===== config.mk =====
export PLATFORM = asap7
export DESIGN_NAME = pocq_sched_flat
export DESIGN_NICKNAME = d
export VERILOG_FILES = /design/src/rtl/pocq_sched_pkg.sv /design/src/rtl/pocq_sched_if.sv /design/src/rtl/pocq_rr_arb.sv /design/src/rtl/pocq_sched.sv /design/src/flat_wrapper.sv
export SDC_FILE = /design/constraint.sdc
export NUM_CORES = 1
export LEC_CHECK = 0
export ABC_AREA = 1
export BUFFER_PORTS_ARGS = -buffer_cell BUFx2_ASAP7_75t_R
export CAP_MARGIN = 0
export CORE_ASPECT_RATIO = 0.9
export CORE_MARGIN = 1
export CORE_UTILIZATION = 56
export CORNER = TC
export DETAILED_ROUTE_END_ITERATION = 7
export PLACE_DENSITY = 0.91
export SLEW_MARGIN = 10
export SYNTH_ARGS = -nofsm -noshare
export SYNTH_HDL_FRONTEND = slang
export SYNTH_SLANG_ARGS = --single-unit
export TNS_END_PERCENT = 1

===== constraint.sdc =====
# times in ps, capacitances in fF
create_clock -name clk -period 580 [get_ports clk]
set_clock_uncertainty 20 [all_clocks]
set_input_delay 116 -clock clk [delete_from_list [all_inputs] [get_ports clk]]
set_output_delay 116 -clock clk [all_outputs]
set_load 2 [all_outputs]

===== src/rtl/pocq_sched_pkg.sv =====
// Shared HN-F definitions for the POCQ scheduler: entry state encoding,
// default queue depth and the request flit layout held by each POCQ slot.
package pocq_sched_pkg;

    localparam int POCQ_DEPTH = 16;

    typedef enum logic [1:0] {
        INVALID = 2'd0,
        SLEEP   = 2'd1,
        READY   = 2'd2,
        ISSUED  = 2'd3
    } pocq_state_e;

    typedef struct packed {
        logic [10:0] txn_id;
        logic [6:0]  opcode;
        logic [47:0] addr;
        logic [6:0]  src_id;
    } reqflit_t;

endpackage


===== src/rtl/pocq_sched_if.sv =====
// POCQ scheduler bus: fill-side alloc/wake, pipeline issue/retry/done, and
// free/occupancy status. master = POCQ fill + pipeline, slave = scheduler.
interface pocq_sched_if
    import pocq_sched_pkg::*;
#(
    parameter int DEPTH = POCQ_DEPTH
);
    localparam int IDXW = $clog2(DEPTH);

    logic              alloc_vld;
    logic [IDXW-1:0]   alloc_idx;
    logic              alloc_sleep;
    logic [DEPTH-1:0]  wake_vec;
    logic              issue_vld;
    logic [IDXW-1:0]   issue_idx;
    logic              issue_rdy;
    logic              retry_vld;
    logic [IDXW-1:0]   retry_idx;
    logic              done_vld;
    logic [IDXW-1:0]   done_idx;
    logic [DEPTH-1:0]  free_vec;
    logic [IDXW:0]     occ;
    logic              full;

    modport master (
        output alloc_vld, alloc_idx, alloc_sleep, wake_vec, issue_rdy,
               retry_vld, retry_idx, done_vld, done_idx,
        input  issue_vld, issue_idx, free_vec, occ, full
    );

    modport slave (
        input  alloc_vld, alloc_idx, alloc_sleep, wake_vec, issue_rdy,
               retry_vld, retry_idx, done_vld, done_idx,
        output issue_vld, issue_idx, free_vec, occ, full
    );

endinterface


===== src/rtl/pocq_rr_arb.sv =====
// Round-robin arbiter: grants the first requester at or above ptr, wrapping
// around. N must be a power of two so the index add wraps naturally.
module pocq_rr_arb #(
    parameter int  N = 16,
    localparam int W = $clog2(N)
) (
    input  logic [N-1:0] req,
    input  logic [W-1:0] ptr,
    output logic [N-1:0] gnt,
    output logic [W-1:0] idx
);
    logic [W-1:0] cand;
    logic         found;

    always_comb begin
        gnt   = '0;
        idx   = '0;
        cand  = '0;
        found = 1'b0;
        for (int k = 0; k < N; k++) begin
            cand = ptr + W'(k);
            if (!found && req[cand]) begin
                found = 1'b1;
                idx   = cand;
            end
        end
        gnt[idx] = found;
    end

endmodule


===== src/rtl/pocq_sched.sv =====
// POCQ per-entry scheduler: slot lifecycle, issue arbitration with grant lock,
// free vector and occupancy. Define POCQ_SCHED_AGE_EN for oldest-ready issue.
module pocq_sched
    import pocq_sched_pkg::*;
#(
    parameter int  DEPTH = POCQ_DEPTH,
    localparam int IDXW  = $clog2(DEPTH)
) (
    input logic         clk,
    input logic         rst,
    pocq_sched_if.slave bus
);
    localparam int OW = IDXW + 1;

    pocq_state_e      state     [DEPTH];
    pocq_state_e      state_nxt [DEPTH];
    logic [DEPTH-1:0] ready_nxt;
    logic [DEPTH-1:0] free_nxt;
    logic             accept;
    logic             alloc_ok;
    logic             done_ok;
    logic [OW-1:0]    occ_nxt;
    logic             arb_vld;
    logic [IDXW-1:0]  arb_idx;
    logic             alloc_bad;

    assign accept = bus.issue_vld & bus.issue_rdy;

    // Decisions use the state at the start of the cycle, so done beats a
    // same-cycle alloc and wake is ignored for a just-allocated slot.
    always_comb begin
        alloc_ok = 1'b0;
        done_ok  = 1'b0;
        for (int i = 0; i < DEPTH; i++) begin
            state_nxt[i] = state[i];
            case (state[i])
                INVALID: if (bus.alloc_vld && bus.alloc_idx == IDXW'(i)) begin
                    state_nxt[i] = bus.alloc_sleep ? SLEEP : READY;
                    alloc_ok     = 1'b1;
                end
                SLEEP:   if (bus.wake_vec[i]) state_nxt[i] = READY;
                READY:   if (accept && bus.issue_idx == IDXW'(i)) state_nxt[i] = ISSUED;
                ISSUED: begin
                    if (bus.done_vld && bus.done_idx == IDXW'(i)) begin
                        state_nxt[i] = INVALID;
                        done_ok      = 1'b1;
                    end else if (bus.retry_vld && bus.retry_idx == IDXW'(i)) begin
                        state_nxt[i] = SLEEP;
                    end
                end
                default: state_nxt[i] = INVALID;
            endcase
            ready_nxt[i] = (state_nxt[i] == READY);
            free_nxt[i]  = (state_nxt[i] == INVALID);
        end
    end

    assign occ_nxt = bus.occ + OW'(alloc_ok) - OW'(done_ok);

`ifdef POCQ_SCHED_AGE_EN
    // age[i][j] = 1: entry i was allocated before entry j.
    logic [DEPTH-1:0] age     [DEPTH];
    logic [DEPTH-1:0] age_nxt [DEPTH];
    logic             blocked;

    always_comb begin
        for (int i = 0; i < DEPTH; i++) age_nxt[i] = age[i];
        if (alloc_ok) begin
            for (int i = 0; i < DEPTH; i++) age_nxt[i][bus.alloc_idx] = 1'b1;
            age_nxt[bus.alloc_idx] = '0;
        end
        arb_vld = 1'b0;
        arb_idx = '0;
        blocked = 1'b0;
        for (int i = 0; i < DEPTH; i++) begin
            blocked = 1'b0;
            for (int j = 0; j < DEPTH; j++) begin
                if (ready_nxt[j] && age_nxt[j][i]) blocked = 1'b1;
            end
            if (ready_nxt[i] && !blocked && !arb_vld) begin
                arb_vld = 1'b1;
                arb_idx = IDXW'(i);
            end
        end
    end

    always_ff @(posedge clk) begin
        if (!rst) begin
            for (int i = 0; i < DEPTH; i++) age[i] <= '0;
        end else begin
            for (int i = 0; i < DEPTH; i++) age[i] <= age_nxt[i];
        end
    end
`else
    logic [IDXW-1:0]  rr_ptr;
    logic [IDXW-1:0]  ptr_arb;
    logic [DEPTH-1:0] arb_gnt;

    // Arbitrate with the post-accept pointer so back-to-back issue needs no bubble.
    assign ptr_arb = accept ? bus.issue_idx + IDXW'(1) : rr_ptr;

    pocq_rr_arb #(.N(DEPTH)) u_arb (
        .req (ready_nxt),
        .ptr (ptr_arb),
        .gnt (arb_gnt),
        .idx (arb_idx)
    );

    assign arb_vld = |arb_gnt;

    always_ff @(posedge clk) begin
        if (!rst)        rr_ptr <= '0;
        else if (accept) rr_ptr <= ptr_arb;
    end
`endif

    always_ff @(posedge clk) begin
        if (!rst) begin
            for (int i = 0; i < DEPTH; i++) state[i] <= INVALID;
            bus.issue_vld <= 1'b0;
            bus.issue_idx <= '0;
            bus.free_vec  <= '1;
            bus.occ       <= '0;
            bus.full      <= 1'b0;
        end else begin
            for (int i = 0; i < DEPTH; i++) state[i] <= state_nxt[i];
            bus.free_vec <= free_nxt;
            bus.occ      <= occ_nxt;
            bus.full     <= (occ_nxt == OW'(DEPTH));
            if (!bus.issue_vld || bus.issue_rdy) begin
                bus.issue_vld <= arb_vld;
                bus.issue_idx <= arb_idx;
            end
        end
    end

    // A same-cycle done on the slot makes the alloc a legitimate no-op.
    assign alloc_bad = bus.alloc_vld && (state[bus.alloc_idx] != INVALID)
                       && !(bus.done_vld && bus.done_idx == bus.alloc_idx
                            && state[bus.alloc_idx] == ISSUED);

    a_alloc_busy: assert property (@(posedge clk) disable iff (!rst) !alloc_bad);

endmodule


===== src/flat_wrapper.sv =====
// flat-port wrapper written by rule: the top's interface ports become plain ports
module pocq_sched_flat import pocq_sched_pkg::*;
#(
    parameter int  DEPTH = POCQ_DEPTH,
    localparam int IDXW  = $clog2(DEPTH)
)
  (clk, rst, bus_alloc_vld, bus_alloc_idx, bus_alloc_sleep, bus_wake_vec, bus_issue_rdy, bus_retry_vld, bus_retry_idx, bus_done_vld, bus_done_idx, bus_issue_vld, bus_issue_idx, bus_free_vec, bus_occ, bus_full);
  pocq_sched_if #(.DEPTH(DEPTH)) bus_i ();
  input logic clk;
  input logic rst;
  input wire logic [$bits(bus_i.alloc_vld)-1:0] bus_alloc_vld;
  input wire logic [$bits(bus_i.alloc_idx)-1:0] bus_alloc_idx;
  input wire logic [$bits(bus_i.alloc_sleep)-1:0] bus_alloc_sleep;
  input wire logic [$bits(bus_i.wake_vec)-1:0] bus_wake_vec;
  input wire logic [$bits(bus_i.issue_rdy)-1:0] bus_issue_rdy;
  input wire logic [$bits(bus_i.retry_vld)-1:0] bus_retry_vld;
  input wire logic [$bits(bus_i.retry_idx)-1:0] bus_retry_idx;
  input wire logic [$bits(bus_i.done_vld)-1:0] bus_done_vld;
  input wire logic [$bits(bus_i.done_idx)-1:0] bus_done_idx;
  output wire logic [$bits(bus_i.issue_vld)-1:0] bus_issue_vld;
  output wire logic [$bits(bus_i.issue_idx)-1:0] bus_issue_idx;
  output wire logic [$bits(bus_i.free_vec)-1:0] bus_free_vec;
  output wire logic [$bits(bus_i.occ)-1:0] bus_occ;
  output wire logic [$bits(bus_i.full)-1:0] bus_full;
  assign bus_i.alloc_vld = bus_alloc_vld;
  assign bus_i.alloc_idx = bus_alloc_idx;
  assign bus_i.alloc_sleep = bus_alloc_sleep;
  assign bus_i.wake_vec = bus_wake_vec;
  assign bus_i.issue_rdy = bus_issue_rdy;
  assign bus_i.retry_vld = bus_retry_vld;
  assign bus_i.retry_idx = bus_retry_idx;
  assign bus_i.done_vld = bus_done_vld;
  assign bus_i.done_idx = bus_done_idx;
  assign bus_issue_vld = bus_i.issue_vld;
  assign bus_issue_idx = bus_i.issue_idx;
  assign bus_free_vec = bus_i.free_vec;
  assign bus_occ = bus_i.occ;
  assign bus_full = bus_i.full;
  pocq_sched #(.DEPTH(DEPTH)) u_core (.clk(clk), .rst(rst), .bus(bus_i));
endmodule

Yosys cells after proc, flatten, opt, wreduce, memory -nomap -nowiden
Memories as Yosys holds them, arrays and structs flattened.
Cells that the tools add are included.
Widths: inputs -> output; s select.

storage, ports and cells
  output and inout bits = 27
  word-level logic and storage cells = 566
  bits in latches = 0
  bits of input ports = 35
  flip-flop bits (word level) = 31
  ROM bits = 0
  bits in writable memories = 32
  memories kept = 1

memory list
  name          words  width  read ports  clocked after Yosys merged registers in  write ports  RTL line          source
  u_core.state  16     2      16          0                                        16           pocq_sched.sv:15  pocq_state_e state [DEPTH];

operators by class
  multipliers = 0
  mux-type cells = 246
  shifts and indexed selects = 0
  add/subtract/negate cells = 18
  equality and inequality tests = 125
  div/mod/pow operators = 0
  magnitude comparators = 18
  reduce and logical (&&, ||, !) cells = 134
  bitwise gates (word level) = 18

operators with widths
  operator             count
  $mux 2               97
  $eq 4x4->1 const B   32
  $pmux 2 s4           16
  $mux 1               99
  $eq 2x2->1 const B   48
  $lt 4x5->1 const B   17
  $logic_and 1x1->1    80
  $mux 4               17
  $bmux 1 s4           16
  $eq 4x3->1 const B   16
  $logic_not 2->1      32
  $add 4x4->4 const B  8
  $eq 2x1->1 const B   16
  $eq 4x2->1 const B   8
  $add 4x3->4 const B  4
  $and 16x16->16       1
  $eq 4x1->1 const B   4
  $logic_not 1->1      16
  $logic_not 4->1      4
  $or 1x1->1           16
  $reduce_or 16->1     1
  $add 4x1->4 const B  2
  $add 4x2->4 const B  2
  $add 5x1->5          1
  other kinds (6)      6

Logic depth before layout (Yosys ltp)
Gate-level depths: netlist (run 1).

  word-level depth = 60
  mapped depth = 27
  depth with buffers taken out = 26

Cells and area by module
From an unflattened synthesis (run 1), not the netlist that was laid out.

unflattened totals
  cell total of the unflattened synthesis = 1060
  area total of the unflattened synthesis = 114.176 um^2

modules (own cells, without submodules)
  module       cells each  seq. area each (um^2)  area each (um^2)  instances
  pocq_sched   661         18.371                 73.177            1
  pocq_rr_arb  399         0.000                  40.999            1

Worst setup path after synthesis (run 1)
No wires, ideal clock.

  path kind = input port to flip-flop
  start point = input bus_done_idx[0]
  end point = register, netlist name u_core.bus.issue_idx[2]
  required time = 553.0 ps
  slack = -54.2 ps
  data arrival time = 607.1 ps
  library setup time = 7.0 ps
  cell stages on the path = 24
  buffers on the path = 1
  cells stage by stage = BUFx2 -> INVx1 -> NAND2x1 -> NOR2x1 -> NOR2x1 -> NAND2x1 -> NAND2x1 -> AOI21x1 -> OAI21x1 -> AOI21x1 -> OAI21x1 -> NAND2x1 -> NAND3x2 -> NOR3x2 -> NAND3x2 -> NOR3x2 -> NAND3x2 -> INVx3 -> NAND2x2 -> NOR2x1 -> NOR2x1 -> NAND2x1 -> AOI21x1 -> AOI21x1

on the way
  longest elaborated chain between the ends = 53
  elaborated cells on any way between the ends = 173
  those cells by class = 31 x eq/ne; 95 x mux; 47 x reduce/logical

RTL lines
  item                                      RTL line            source
  start: declaration                        flat_wrapper.sv:19  input wire logic [$bits(bus_i.done_idx)-1:0] bus_done_idx;
  $eq 4x1->1, or another cell as far along  pocq_sched.sv:44    if (bus.done_vld && bus.done_idx == IDXW'(i)) begin
  $logic_and 1x1->1                         pocq_sched.sv:44
  $mux 2                                    pocq_sched.sv:44
  $pmux 2 s4                                pocq_sched.sv:36    case (state[i])
  $eq 2x2->1                                pocq_sched.sv:53    ready_nxt[i] = (state_nxt[i] == READY);
  $bmux 1 s4                                pocq_rr_arb.sv:22   if (!found && req[cand]) begin
  $mux 1 (implied by the code)              pocq_rr_arb.sv:22
  $mux 1                                    pocq_rr_arb.sv:22
  [... 37 more ...]                         n/a
  $logic_and 1x1->1                         pocq_rr_arb.sv:22
  $mux 1                                    pocq_rr_arb.sv:22
  $logic_not 1->1                           pocq_rr_arb.sv:22
  $logic_and 1x1->1                         pocq_rr_arb.sv:22
  $mux 1                                    pocq_rr_arb.sv:22
  $logic_not 1->1                           pocq_rr_arb.sv:22
  $logic_and 1x1->1                         pocq_rr_arb.sv:22
  $mux 4 (*)                                pocq_rr_arb.sv:22

Mark *: on every way between the ends. The rest lies on a longest branch, timed or not. The select of a mux whose other input is x is not followed.
A chain may end at the register's enable or synchronous reset.

Worst setup path in the final report (run 1)
  start point = register, netlist name u_core.bus.issue_idx[0]
  end point = register, netlist name u_core.bus.issue_idx[2]

on the way
  longest elaborated chain between the ends = 53
  elaborated cells on any way between the ends = 190
  those cells by class = 16 x add/sub; 31 x eq/ne; 96 x mux; 47 x reduce/logical

RTL lines
  item                                                  RTL line
  branches (longest 52 deep; another with $add 4x1->4)  n/a
  $mux 4 (*)                                            pocq_rr_arb.sv:22

Every way passes the cells marked *. The select of a mux whose other input is x is not followed.

==> results.md, run 1 <==
- TritonRoute pass-1 iters: 4
- Cell count along the critical path: 23
- DR iter-0 viols: approximately 190
- Final setup margin: -15.0 ps
- Post-route setup TNS: -51.6 ps
- P per Cell Area: 7700 nW/um2
- Leakage Power: 157 nW
- Worst R2R Start: u_core.bus.issue_idx[0]
- Initial Util: 0.574
- Die ar.: approximately 270 um2
- Post-Syn Area: approximately 120 um2
- Reg-to-Reg End: u_core.bus.issue_idx[2]
- WS Path Type: reg2reg
- Peak supply drop: 4.67 mV
- Synth-to-Final Area Change: 30.3%
- R2R Setup Slk: -15 ps
- Post-Syn Instances: 1127
- Slowest-stage cell, CP: DFFHQNx1
- CP arrival: roughly 630 ps
- Most frequent cells in the layout: BUFx3, INVx1, NOR2x1, AOI21x1, OAI21x1
- Max_cap viols: 0
- Crit-path cells: BUFx6f, INVx4, NOR2x2, NAND2x2, INVx2, OR3x2, XOR2x2, BUFx6f, OAI21x1, AO21x1, AND2x2, NAND2x2, NAND2x2, INVx1, NAND3x2, NOR3x2, BUFx3, AND3x1, BUFx3, AOI21x1, NAND2x1, AOI21x1, AOI21x1
- Reg2Reg Depth: 23
- Post-DP HPWL: between 3 and 4 mm
- Unrepaired setup endpoints after global routing: true
- Post-Syn Nets: 1163
- Max transition margin: 0.465
- Most common cell after layout, fill and taps aside: BUFx3
- Clock Latency Late Sink: about 66 ps
- Share of cells above drive strength 1: 0.345
- Async S/R FF share, synth: 0
- Gr usage total: 0.161
- Die Ht: roughly 16 um
- Worst setup path startpoint: u_core.bus.issue_idx[0]
- Post-route cell area: roughly 150 um2
- Placer congestion estimate: between 0.6 and 0.7
- CTS Buf Count: 9
- Root buf cell: BUFx4
- ANT nets after route: 0
- Crit path to: u_core.bus.issue_idx[2]
- CTS clk-pin slew, worst paths: roughly 22 ps
- Run status: complete, but fails checks
- Flops & latches, synth: 63
- Sinks on the clock net: 63
- Max Slew Vio Count: 0
- CP Capture Type: register
- Port buffer count: 61
- Worst path top cell family by delay: simple AND/OR/NAND/NOR gates
- Min-Delay Path Depth: 2
- Buf/Inv on CP: 7
- Wire per inst: around 2.3 um
- Avg Vias per Cell: 7.28
- Critical path fanouts, max: 12
- Final min period: just under 600 ps
- Worst EP required: between 600 and 700 ps
- Netlist cell types: 42
- Final Util: 0.748
- CTS tree: built
- Hold WC Path Type: reg2reg
- Hold-fix buffers, CTS: 0
- Failing checks: negative setup slack
- Delay of the slowest cell on the worst path: 66 ps
- Fin Hold WS: about 46 ps
- FMAX: 1680 MHz
- Final setup violation count: 4
- Pin count of the biggest net entering global routing: 31
- Vias in the first global route: ~11000
- Placed inst area: around 150 um2
- # fillers: approximately 750
- Slew @ Worst Pin: 171 ps
- DRC errors left: 0
- Ports: 62
- Hold path startpoint: u_core.bus.occ[4]
- Synth warn: 1
- Core area: roughly 210 um2
- Overflow after GRT: 0
- Chip width: approximately 17 um
- Syn_area_per_cell: 0.105 um2
- Main synth FF type: DFFHQNx1
- Core Rows: 50
- Register area share after synthesis: 0.156
- Final period util: 1.03
- First-pass GRT wire length: 5.52 mm
- Hold Fails Final Rpt: 0
- Final WL: between 3 and 4 mm
- Final nets: 1516
- Clk buf depth: 2
- Via count: 11500
- Ant diodes: 0
- CTS H-Tree Depth: 3
- Critical Path Start Type: register
worst register-to-register path, stage by stage, from the launching register on:
cell and delay, ps:
DFFHQNx1 66, BUFx6f 27, INVx4 9, NOR2x2 12, NAND2x2 14, INVx2 10
OR3x2 46, XOR2x2 51, BUFx6f 28, OAI21x1 27, AO21x1 27, AND2x2 26
NAND2x2 17, NAND2x2 14, INVx1 19, NAND3x2 17, NOR3x2 19, BUFx3 24
AND3x1 34, BUFx3 24, AOI21x1 11, NAND2x1 16, AOI21x1 12, AOI21x1 13
Yosys cell counts, types with 6 or more instances:
library cell	count	area, um2
NAND3x1	20	3.21
AND4x1	6	0.612
NOR2x1	150	13.1
XOR2x2	12	1.92
NAND2x2	10	1.46
INVx2	6	0.350
AND3x1	44	3.85
NAND2x1	123	10.8
NOR3x1	11	1.76
INVx1	205	8.97
NAND3x2	6	1.75
AND2x2	32	2.80
OR3x1	18	1.57
AO21x1	54	4.72
OA21x2	17	1.74
BUFx2	22	1.60
OAI21x1	132	15.4
DFFHQNx1	63	18.4
AOI21x1	137	16.0
flip-flops by register name, summed over array words and instances (netlist names):
name,flops
u_core.rr_ptr,4
u_core.bus.issue_idx,4
u_core.bus.occ,5
u_core.state,32
u_core.bus.free_vec,16
u_core.bus.full,1
u_core.bus.issue_vld,1
final cells by class:
cell class	instances	area, um2	share of cell area
clock buffers	13	1.47	0.00958
inverters	220	10.2	0.0662
multi-input cells	810	86.9	0.565
flip-flops and latches	63	18.4	0.120
well taps	100	2.92	0.0190
repair buffers	376	34.0	0.221
per-layer routing:
layer	up-vias	part of all wire	wire, um	track usage
M1	4320	-	-	-
M2	5909	0.29	1060	0.341
M3	1126	0.50	1810	0.340
M4	164	0.17	626	0.0535
M5	2	0.043	156	0.0460
M6	0	0	0	0
M7	-	0	0	0
logic make-up (layout without fill, tap and decap cells):
group                    count (synthesis)  after routing  synth area share
AND/OR/NAND/NOR                        447            447             0.381
AO/OA/AOI/OAI                          348            348             0.330
buffers and inverters                  254            609             0.113
flip-flops                              63             63             0.156
XOR/XNOR                                14             14            0.0191
adder cells (fa/ha/maj)                  1              1           0.00173
power breakdown:
group | switching, mW | internal [mW]
combinational | 0.525 | 0.408
sequential | 0.0112 | 0.147
clock | 0.0487 | 0.0444
stage by stage:
step / instances / setup slack (ps) / total power, mW
global placement: 1562 / -60.3 / 1.04
floorplan: 1127 / -46.0 / 0.755
finish: 1582 / -15.0 / 1.18
CTS: 1578 / -11.8 / 1.17
detailed placement: 1562 / -78.8 / 1.06
global route: 1582 / -34.1 / 1.21
timing repair:
action,in CTS,in global routing
resized for setup,7,4
setup buffers,3,4
endpoints found under the setup margin,5,5
pin swaps,9,9
worst min-delay path by stage:
stage                              to  slack (ps)
finish              u_core.bus.occ[4]          46
global route        u_core.bus.occ[4]          49
CTS                 u_core.bus.occ[4]          47
detailed placement  u_core.bus.occ[4]          46
global placement    u_core.bus.occ[4]          45
floorplan           u_core.bus.occ[4]          51
Note: power is estimated with default switching activity, not from simulation.
==> run 2, diff against run 1 <==
--- a/config.mk
+++ b/config.mk
@@ -8,9 +8,11 @@
 export ABC_AREA = 1
 export BUFFER_PORTS_ARGS = -buffer_cell BUFx2_ASAP7_75t_R
 export CAP_MARGIN = 0
+export CELL_PAD_IN_SITES_DETAIL_PLACEMENT = 1
+export CELL_PAD_IN_SITES_GLOBAL_PLACEMENT = 1
 export CORE_ASPECT_RATIO = 0.9
 export CORE_MARGIN = 1
-export CORE_UTILIZATION = 56
+export CORE_UTILIZATION = 43
 export CORNER = TC
 export DETAILED_ROUTE_END_ITERATION = 7
 export PLACE_DENSITY = 0.91
==> run 2 against run 1 <==
Effect of this change: non-clock buffer count rose by 2; total power increased by 4.1%; clock power grew 21%; critical path type is now in2reg; global-route usage rose by 0.43 points; maximum frequency decreased by 1.7%; die area is 26% higher; hold slack better by 2.6 ps; the flow still finishes with violations (negative setup slack); flip-flop and latch count unchanged; core utilization shrank 17 points; via count increased by 6.4%; cell count rose by 1.1%; clock-buffer cell count grew 1; critical endpoint is now u_core.bus.issue_idx[1].
==> results.md, run 2 (synthesized netlist as in run 1, its figures left out) <==
- Clock Latency Late Sink: 66 ps (about the same)
- FMAX: 1650 MHz (-1.7%)
- Footprint of the multi-input gates: 87.1 um2 (+0.29%)
- Die ar.: 345 um2 (+26%)
- CTS clk-pin slew, worst paths: 24 ps (+2 ps)
- Max transition margin: 0.215 (-0.250)
- CTS Buf Count: 9 (unchanged)
- Largest registers: u_core.state x32, u_core.bus.free_vec x16, u_core.bus.occ x5
- Peak supply drop: 3.09 mV (-34%)
- Critical Path Start Type: input pin
- Max Slew Vio Count: 0 (unchanged)
- Wire per inst: 3.01 um (+30%)
- Slew @ Worst Pin: 251 ps (+79.9 ps)
- DRC errors left: 0 (unchanged)
- Register share of total power: 0.128 (-0.006)
- Run status: complete, but fails checks
- Setup slack at placement: -94.7 ps (-15.9 ps)
- Synth-to-Final Area Change: 31.1%
- Final setup violation count: 5 (+1)
- Switching share of power: 0.502 (+0.00835)
- Combinational cell fraction of total power: 0.781 (-0.007)
- CP arrival: 639 ps (+8 ps)
- Clk buf depth: 2 (unchanged)
- Storage cell area: 18.4 um2 (about the same)
- Delay of the slowest cell on the worst path: 34 ps (-32 ps)
- CP Capture Type: register
- Final period util: 1.04 (+0.0181)
- Placer congestion estimate: 0.635 (-4.6%)
- Max reg flops: 32 (unchanged)
- Hold Fails Final Rpt: 0 (unchanged)
- Via count: 12300 (+6.4%)
- Max_cap viols: 0 (unchanged)
- Final nets: 1518 (+0.13%)
- R2R Setup Slk: -21 ps (-6 ps)
- Post-route setup TNS: -96.6 ps (-45.0 ps)
- DR iter-0 viols: 163 (-13%)
- Switching power: 0.619 mW (+5.9%)
- Unrepaired setup endpoints after global routing: true
- Crit-path cells: BUFx2, INVx1, NAND2x1, NOR2x1, NAND2x1, NOR2x1, INVx1, OAI21x1, AOI21x1, OAI21x1, AO21x1, NAND2x1, AND2x2, NOR2x2, NOR3x2, NAND3x2, NOR3x2, BUFx6f, AND3x1, INVx1, AND3x1, AOI21x1, NOR2x1, AOI21x1
- Leakage Power: 157 nW (about the same)
- Core Rows: 57 (+14%)
- Sinks on the clock net: 63 (unchanged)
- Port buffer count: 61 (unchanged)
- Chip width: 19.5 um (+12%)
- CTS H-Tree Depth: 3 (unchanged)
- Clock power share: 0.092 (+0.013)
- First-pass GRT wire length: 6.97 mm (+26%)
- Post-DP HPWL: 3.65 mm (+18%)
- WS Path Type: in2reg
- # fillers: 2139 (+180%)
- ANT nets after route: 0 (unchanged)
- Worst R2R Start: u_core.bus.issue_vld
- Top reg by flops: u_core.state
- Pin count of the biggest net entering global routing: 41 (+32%)
- Min-Delay Path Depth: 2 (unchanged)
- Overflow after GRT: 0 (unchanged)
- Initial Util: 0.441 (-0.133)
- Hold path startpoint: u_core.bus.occ[4]
- Final min period: 606 ps (+10.5 ps)
- Vias in the first global route: 11700 (+8.4%)
- Critical path fanouts, max: 5 (-7)
- Worst EP required: 613 ps (-3 ps)
- Avg Vias per Cell: 7.66 (+5.2%)
- P_int: 0.615 mW (+2.4%)
- Final setup margin: -25.5 ps (-10.5 ps)
- Placed inst area: 151 um2 (-0.21%)
- Hold-fix buffers, CTS: 0 (unchanged)
- Die Ht: 17.7 um (+12%)
- P per Cell Area: 7970 nW/um2 (+3.5%)
- Most common cell after layout, fill and taps aside: BUFx3
- Failing checks: negative setup slack
- Reg2Reg Depth: 25 (+8.7%)
- Ant diodes: 0 (unchanged)
- Hold EP: u_core.bus.occ[4]
- Final Util: 0.578 (-0.170)
- Ports: 62 (unchanged)
- Final WL: 4.81 mm (+32%)
- Gr usage total: 0.166 (+0.00428)
- Reg-to-Reg End: u_core.bus.issue_idx[2]
- Slowest-stage cell, CP: AND3x1
- Core area: 268 um2 (+30%)
- CTS tree: built
- Design Power: 1.23 mW (+4.1%)
- Share of cells above drive strength 1: 0.353 (+0.00782)
- Post-route cell area: 155 um2 (+0.63%)
- Root buf cell: BUFx4
- TritonRoute pass-1 iters: 4 (unchanged)
- Most frequent cells in the layout: BUFx3, INVx1, NOR2x1, AOI21x1, OAI21x1
- Hold WC Path Type: reg2reg
[run 2: worst max path at each step]
stage	start	to	slack [ps]	cells past startpoint
after floorplan	bus_issue_rdy	u_core.bus.issue_idx[2]	-46	22
after detailed placement	bus_issue_rdy	u_core.bus.issue_idx[1]	-95	24
after global routing	u_core.bus.issue_vld	u_core.bus.issue_idx[1]	-37	22
after CTS	u_core.bus.issue_vld	u_core.bus.issue_idx[0]	-16	22
final	bus_alloc_idx[2]	u_core.bus.issue_idx[1]	-26	24
after global placement	bus_issue_rdy	u_core.bus.issue_idx[2]	-68	21
[run 2: timing repair]
item / 4_1_cts / 5_1_grt
endpoints found under the setup margin: 5 / 6
cloned: 1 / 0
pin swaps: 8 / 13
setup buffers: 7 / 4
gates resized for setup: 9 / 13
[run 2: power by group through the flow]
| stage | registers, mW | clock network (mW) | logic (mW) |
|---|---|---|---|
| 4_1_cts | 0.158 | 0.113 | 0.937 |
| 3_3_place_gp | 0.162 | 0 | 0.879 |
| 6_report | 0.158 | 0.113 | 0.963 |
| 5_1_grt | 0.158 | 0.117 | 0.987 |
| 3_5_place_dp | 0.163 | 0 | 0.912 |
| 2_1_floorplan | 0.160 | 0 | 0.595 |
[run 2: cell type report]
type | instances | share of cell area
Timing Repair Buffer | 378 | 0.218
Clock inverter | 1 | 0.000471
Clock buffer | 14 | 0.0121
Tap cell | 114 | 0.0215
Inverter | 220 | 0.0661
Multi-Input combinational cell | 810 | 0.563
Sequential cell | 63 | 0.119
[run 2: stage by stage]
stage / std cells / hold slack [ps]
global placement: 1573 / 46.2
CTS: 1596 / 49.2
floorplan: 1127 / 51.4
detailed placement: 1573 / 49.0
finish: 1600 / 48.7
global route: 1600 / 51.9
[run 2: critical path, delay by kind of cell]
family | cells | cell delay, ps
AND/OR/NAND/NOR | 13 | 298
buffers and inverters | 5 | 94
AO/OA/AOI/OAI | 6 | 121
[run 2: per-layer routing]
metal | vias to the layer above | track usage | wire length (um)
M1 | 4326 | - | -
M2 | 6658 | 0.321 | 1460
M3 | 1059 | 0.372 | 2530
M4 | 198 | 0.0575 | 609
M5 | 10 | 0.0459 | 189
M6 | 3 | 0.000178 | 7
M7 | - | 0.00146 | 5
==> run 3, diff against run 2 <==
--- a/config.mk
+++ b/config.mk
@@ -5,15 +5,15 @@
 export SDC_FILE = /design/constraint.sdc
 export NUM_CORES = 1
 export LEC_CHECK = 0
-export ABC_AREA = 1
 export BUFFER_PORTS_ARGS = -buffer_cell BUFx2_ASAP7_75t_R
 export CAP_MARGIN = 0
 export CELL_PAD_IN_SITES_DETAIL_PLACEMENT = 1
 export CELL_PAD_IN_SITES_GLOBAL_PLACEMENT = 1
 export CORE_ASPECT_RATIO = 0.9
 export CORE_MARGIN = 1
-export CORE_UTILIZATION = 43
+export CORE_UTILIZATION = 44
 export CORNER = TC
+export CTS_BUF_LIST = BUFx16f_ASAP7_75t_R
 export DETAILED_ROUTE_END_ITERATION = 7
 export PLACE_DENSITY = 0.91
 export SLEW_MARGIN = 10
==> run 3 against run 2 <==
Effect of this change: cell count fell by 20%; total power fell by 17%; clock-buffer cell count decreased by 4; critical path type unchanged; maximum frequency fell by 1.4%; critical path depth decreased by 8; hold slack improved by 12 ps; clock power is 68% higher; via count decreased by 5.3%; the flow still finishes with violations (negative setup slack); die area fell by 15%; first-iteration DRC count increased by 140%.
==> results.md, run 3 <==
- Clk buf depth: 2 (unchanged)
- R2R Setup Slk: -30 ps (-9 ps)
- Core area: 224 um2 (-16%)
- Overflow after GRT: 0 (unchanged)
- First-pass GRT wire length: 6.70 mm (-3.9%)
- # fillers: 1720 (-20%)
- Run status: complete, but fails checks
- Worst EP required: 591 ps (-22 ps)
- Hold Fails Final Rpt: 0 (unchanged)
- Unrepaired setup endpoints after global routing: true
- Flops & latches, synth: 63 (unchanged)
- Max transition margin: 0.435 (+0.220)
- Final setup margin: -34.3 ps (-8.81 ps)
- Busiest grt layer: M3
- Main synth FF type: DFFHQNx1
- Async S/R FF share, synth: 0 (unchanged)
- P per Cell Area: 7390 nW/um2 (-7.3%)
- Leakage Power: 141 nW (-10%)
- Synth warn: 1 (unchanged)
- Post-Syn Nets: 880 (-24%)
- Clock Latency Late Sink: 51 ps (-15 ps)
- Ant diodes: 0 (unchanged)
- Synth-to-Final Area Change: 36.9%
- Design Power: 1.02 mW (-17%)
- Synth top area cells: DFFHQNx1, AND2x2, AND3x1
- Hold-fix buffers, CTS: 0 (unchanged)
- Share of cells above drive strength 1: 0.519 (+0.166)
- Critical path fanouts, max: 5 (unchanged)
- Initial Util: 0.452 (+0.0114)
- DRC errors left: 0 (unchanged)
- Synth top area share: 0.182 (+0.0259)
- TritonRoute pass-1 iters: 4 (unchanged)
- Final nets: 1206 (-21%)
- Die ar.: 295 um2 (-15%)
- Final min period: 614 ps (+8.81 ps)
- Final WL: 4.69 mm (-2.6%)
- M4 GRT Util: 0.0727 (+0.0152)
- Vias in the first global route: 10800 (-7.6%)
- Avg Vias per Cell: 9.07 (+18%)
- Final setup violation count: 6 (+1)
- FMAX: 1630 MHz (-1.4%)
- Critical Path Start Type: input pin
- Pin count of the biggest net entering global routing: 29 (-29%)
- Count leader, synth: INVx1
- Via count: 11600 (-5.3%)
- Port buffer count: 61 (unchanged)
- Gr usage total: 0.188 (+0.0230)
- Yosys top cell by area: DFFHQNx1
- Core Rows: 52 (-8.8%)
- WS Path Type: in2reg
- CTS clk-pin slew, worst paths: 10 ps (-14 ps)
- Register area share after synthesis: 0.182 (+0.0259)
- Ports: 62 (unchanged)
- Post-Syn Instances: 844 (-25%)
- Syn_area_per_cell: 0.120 um2 (+14%)
- Most frequent cells in the layout: BUFx3, INVx1, DFFHQNx1, AND2x2
- Failing checks: negative setup slack
- CTS tree: built
- CTS H-Tree Depth: 3 (unchanged)
- Peak supply drop: 3.46 mV (+12%)
- Commonest cells in the netlist: INVx1, DFFHQNx1, AND2x2, AND3x1, NOR2x1
- Top reg by flops: u_core.state
- Placer congestion estimate: 0.639 (+0.57%)
- Hold WC Path Type: reg2reg
- Sinks on the clock net: 63 (unchanged)
- CP arrival: 625 ps (-14 ps)
- Chip width: 18.0 um (-7.6%)
- Die Ht: 16.4 um (-7.5%)
- CTS Buf Count: 9 (unchanged)
- ANT nets after route: 0 (unchanged)
- Final period util: 1.06 (+0.0152)
- Setup slack at placement: -74.9 ps (+19.8 ps)
- Root buf cell: BUFx16f
- Max Slew Vio Count: 0 (unchanged)
- M2 Usage GRT: 0.350 (+0.0289)
- Netlist cell types: 53 (+26%)
- Max reg flops: 32 (unchanged)
- DR iter-0 viols: 391 (+140%)
- Largest registers: u_core.state x32, u_core.bus.free_vec x16, u_core.bus.occ x5
- CP Capture Type: register
- Max_cap viols: 0 (unchanged)
- Wire per inst: 3.66 um (+22%)
- Post-DP HPWL: 3.01 mm (-18%)
- Slew @ Worst Pin: 181 ps (-70.4 ps)
- Most common cell after layout, fill and taps aside: BUFx3
- Post-Syn Area: 101 um2 (-14%)
- GR Layer Usage M3: 0.409 (+0.0367)
-- run 3: changes by cell type after synthesis, moves of 22 or more --
cell,change
AND2x2,+30
NOR2x1,-98
OAI21x1,-122
NAND2x1,-92
OR3x1,+22
INVx1,-117
AOI21x1,-101
AND4x1,+32
-- run 3: path summary, 6_finish.rpt --
check	from	to	cells past startpoint
setup / recovery	bus_issue_rdy	u_core.bus.issue_idx[0]	16
hold / removal	u_core.rr_ptr[1]	u_core.rr_ptr[1]	2
setup reg to reg	u_core.bus.issue_idx[0]	u_core.bus.issue_idx[0]	15
hold reg to reg	u_core.rr_ptr[1]	u_core.rr_ptr[1]	2
-- run 3: through the flow --
stage | TNS (ps) | utilization | std cells | cell area, um2 | hold slack, ps
after floorplan | -226 | - | 844 | 102 | 54.6
after global placement | -376 | 0.574 | 1224 | 128 | 55.9
after detailed placement | -445 | 0.574 | 1224 | 128 | 58.2
after global routing | -118 | 0.619 | 1279 | 139 | 60.3
final | -132 | 0.619 | 1279 | 139 | 61.0
after CTS | -9.21 | 0.617 | 1273 | 138 | 59.5
-- run 3: cell type report --
class / count / area [um2] / area share
clock buffer: 10 / 3.21 / 0.0232
tap: 104 / 3.03 / 0.0219
clock inverter: 6 / 0.408 / 0.00295
multi-input combinational: 646 / 76.3 / 0.551
timing repair buffer: 357 / 32.9 / 0.238
sequential: 63 / 18.4 / 0.133
inverter: 93 / 4.33 / 0.0313
-- run 3: layer usage --
metal  part of all wire  routed length [um]
M6               0.0013                   6
M7               0.0019                   9
M2                 0.29                1350
M4                 0.14                 674
M5                0.062                 290
M3                 0.50                2360
-- run 3: worst max-delay path: stages --
cell and delay [ps]:
BUFx12f 14, BUFx6f 16, AND4x2 47, AO32x1 39, AOI221x1 34, BUFx3 33, AO221x1 37, OAI21x1 16
AOI221x1 29, OR4x1 52, BUFx3 29, OR5x1 51, OA211x2 37, AO32x1 33, OA21x2 19, AOI221x1 15
-- run 3: logic make-up after synthesis --
logic type | synth area share
compound gates | 0.340
xor+xnor | 0.0349
fa+ha+maj | 0.00202
buf+inv | 0.0814
flops | 0.182
simple gates | 0.361
-- run 3: power breakdown --
group          internal [mW]  switching (mW)  total, mW
sequential             0.151          0.0157      0.167
clock                  0.121          0.0686      0.190
combinational          0.332           0.335      0.667
total                  0.605           0.419       1.02
-- run 3: what timing repair did --
item                                    CTS  global route
cloned                                    1             0
pin swaps                                56            13
setup buffers                            32             6
gates resized for setup                  76             3
endpoints found under the setup margin    6             6
hold endpoints to repair                  0             0
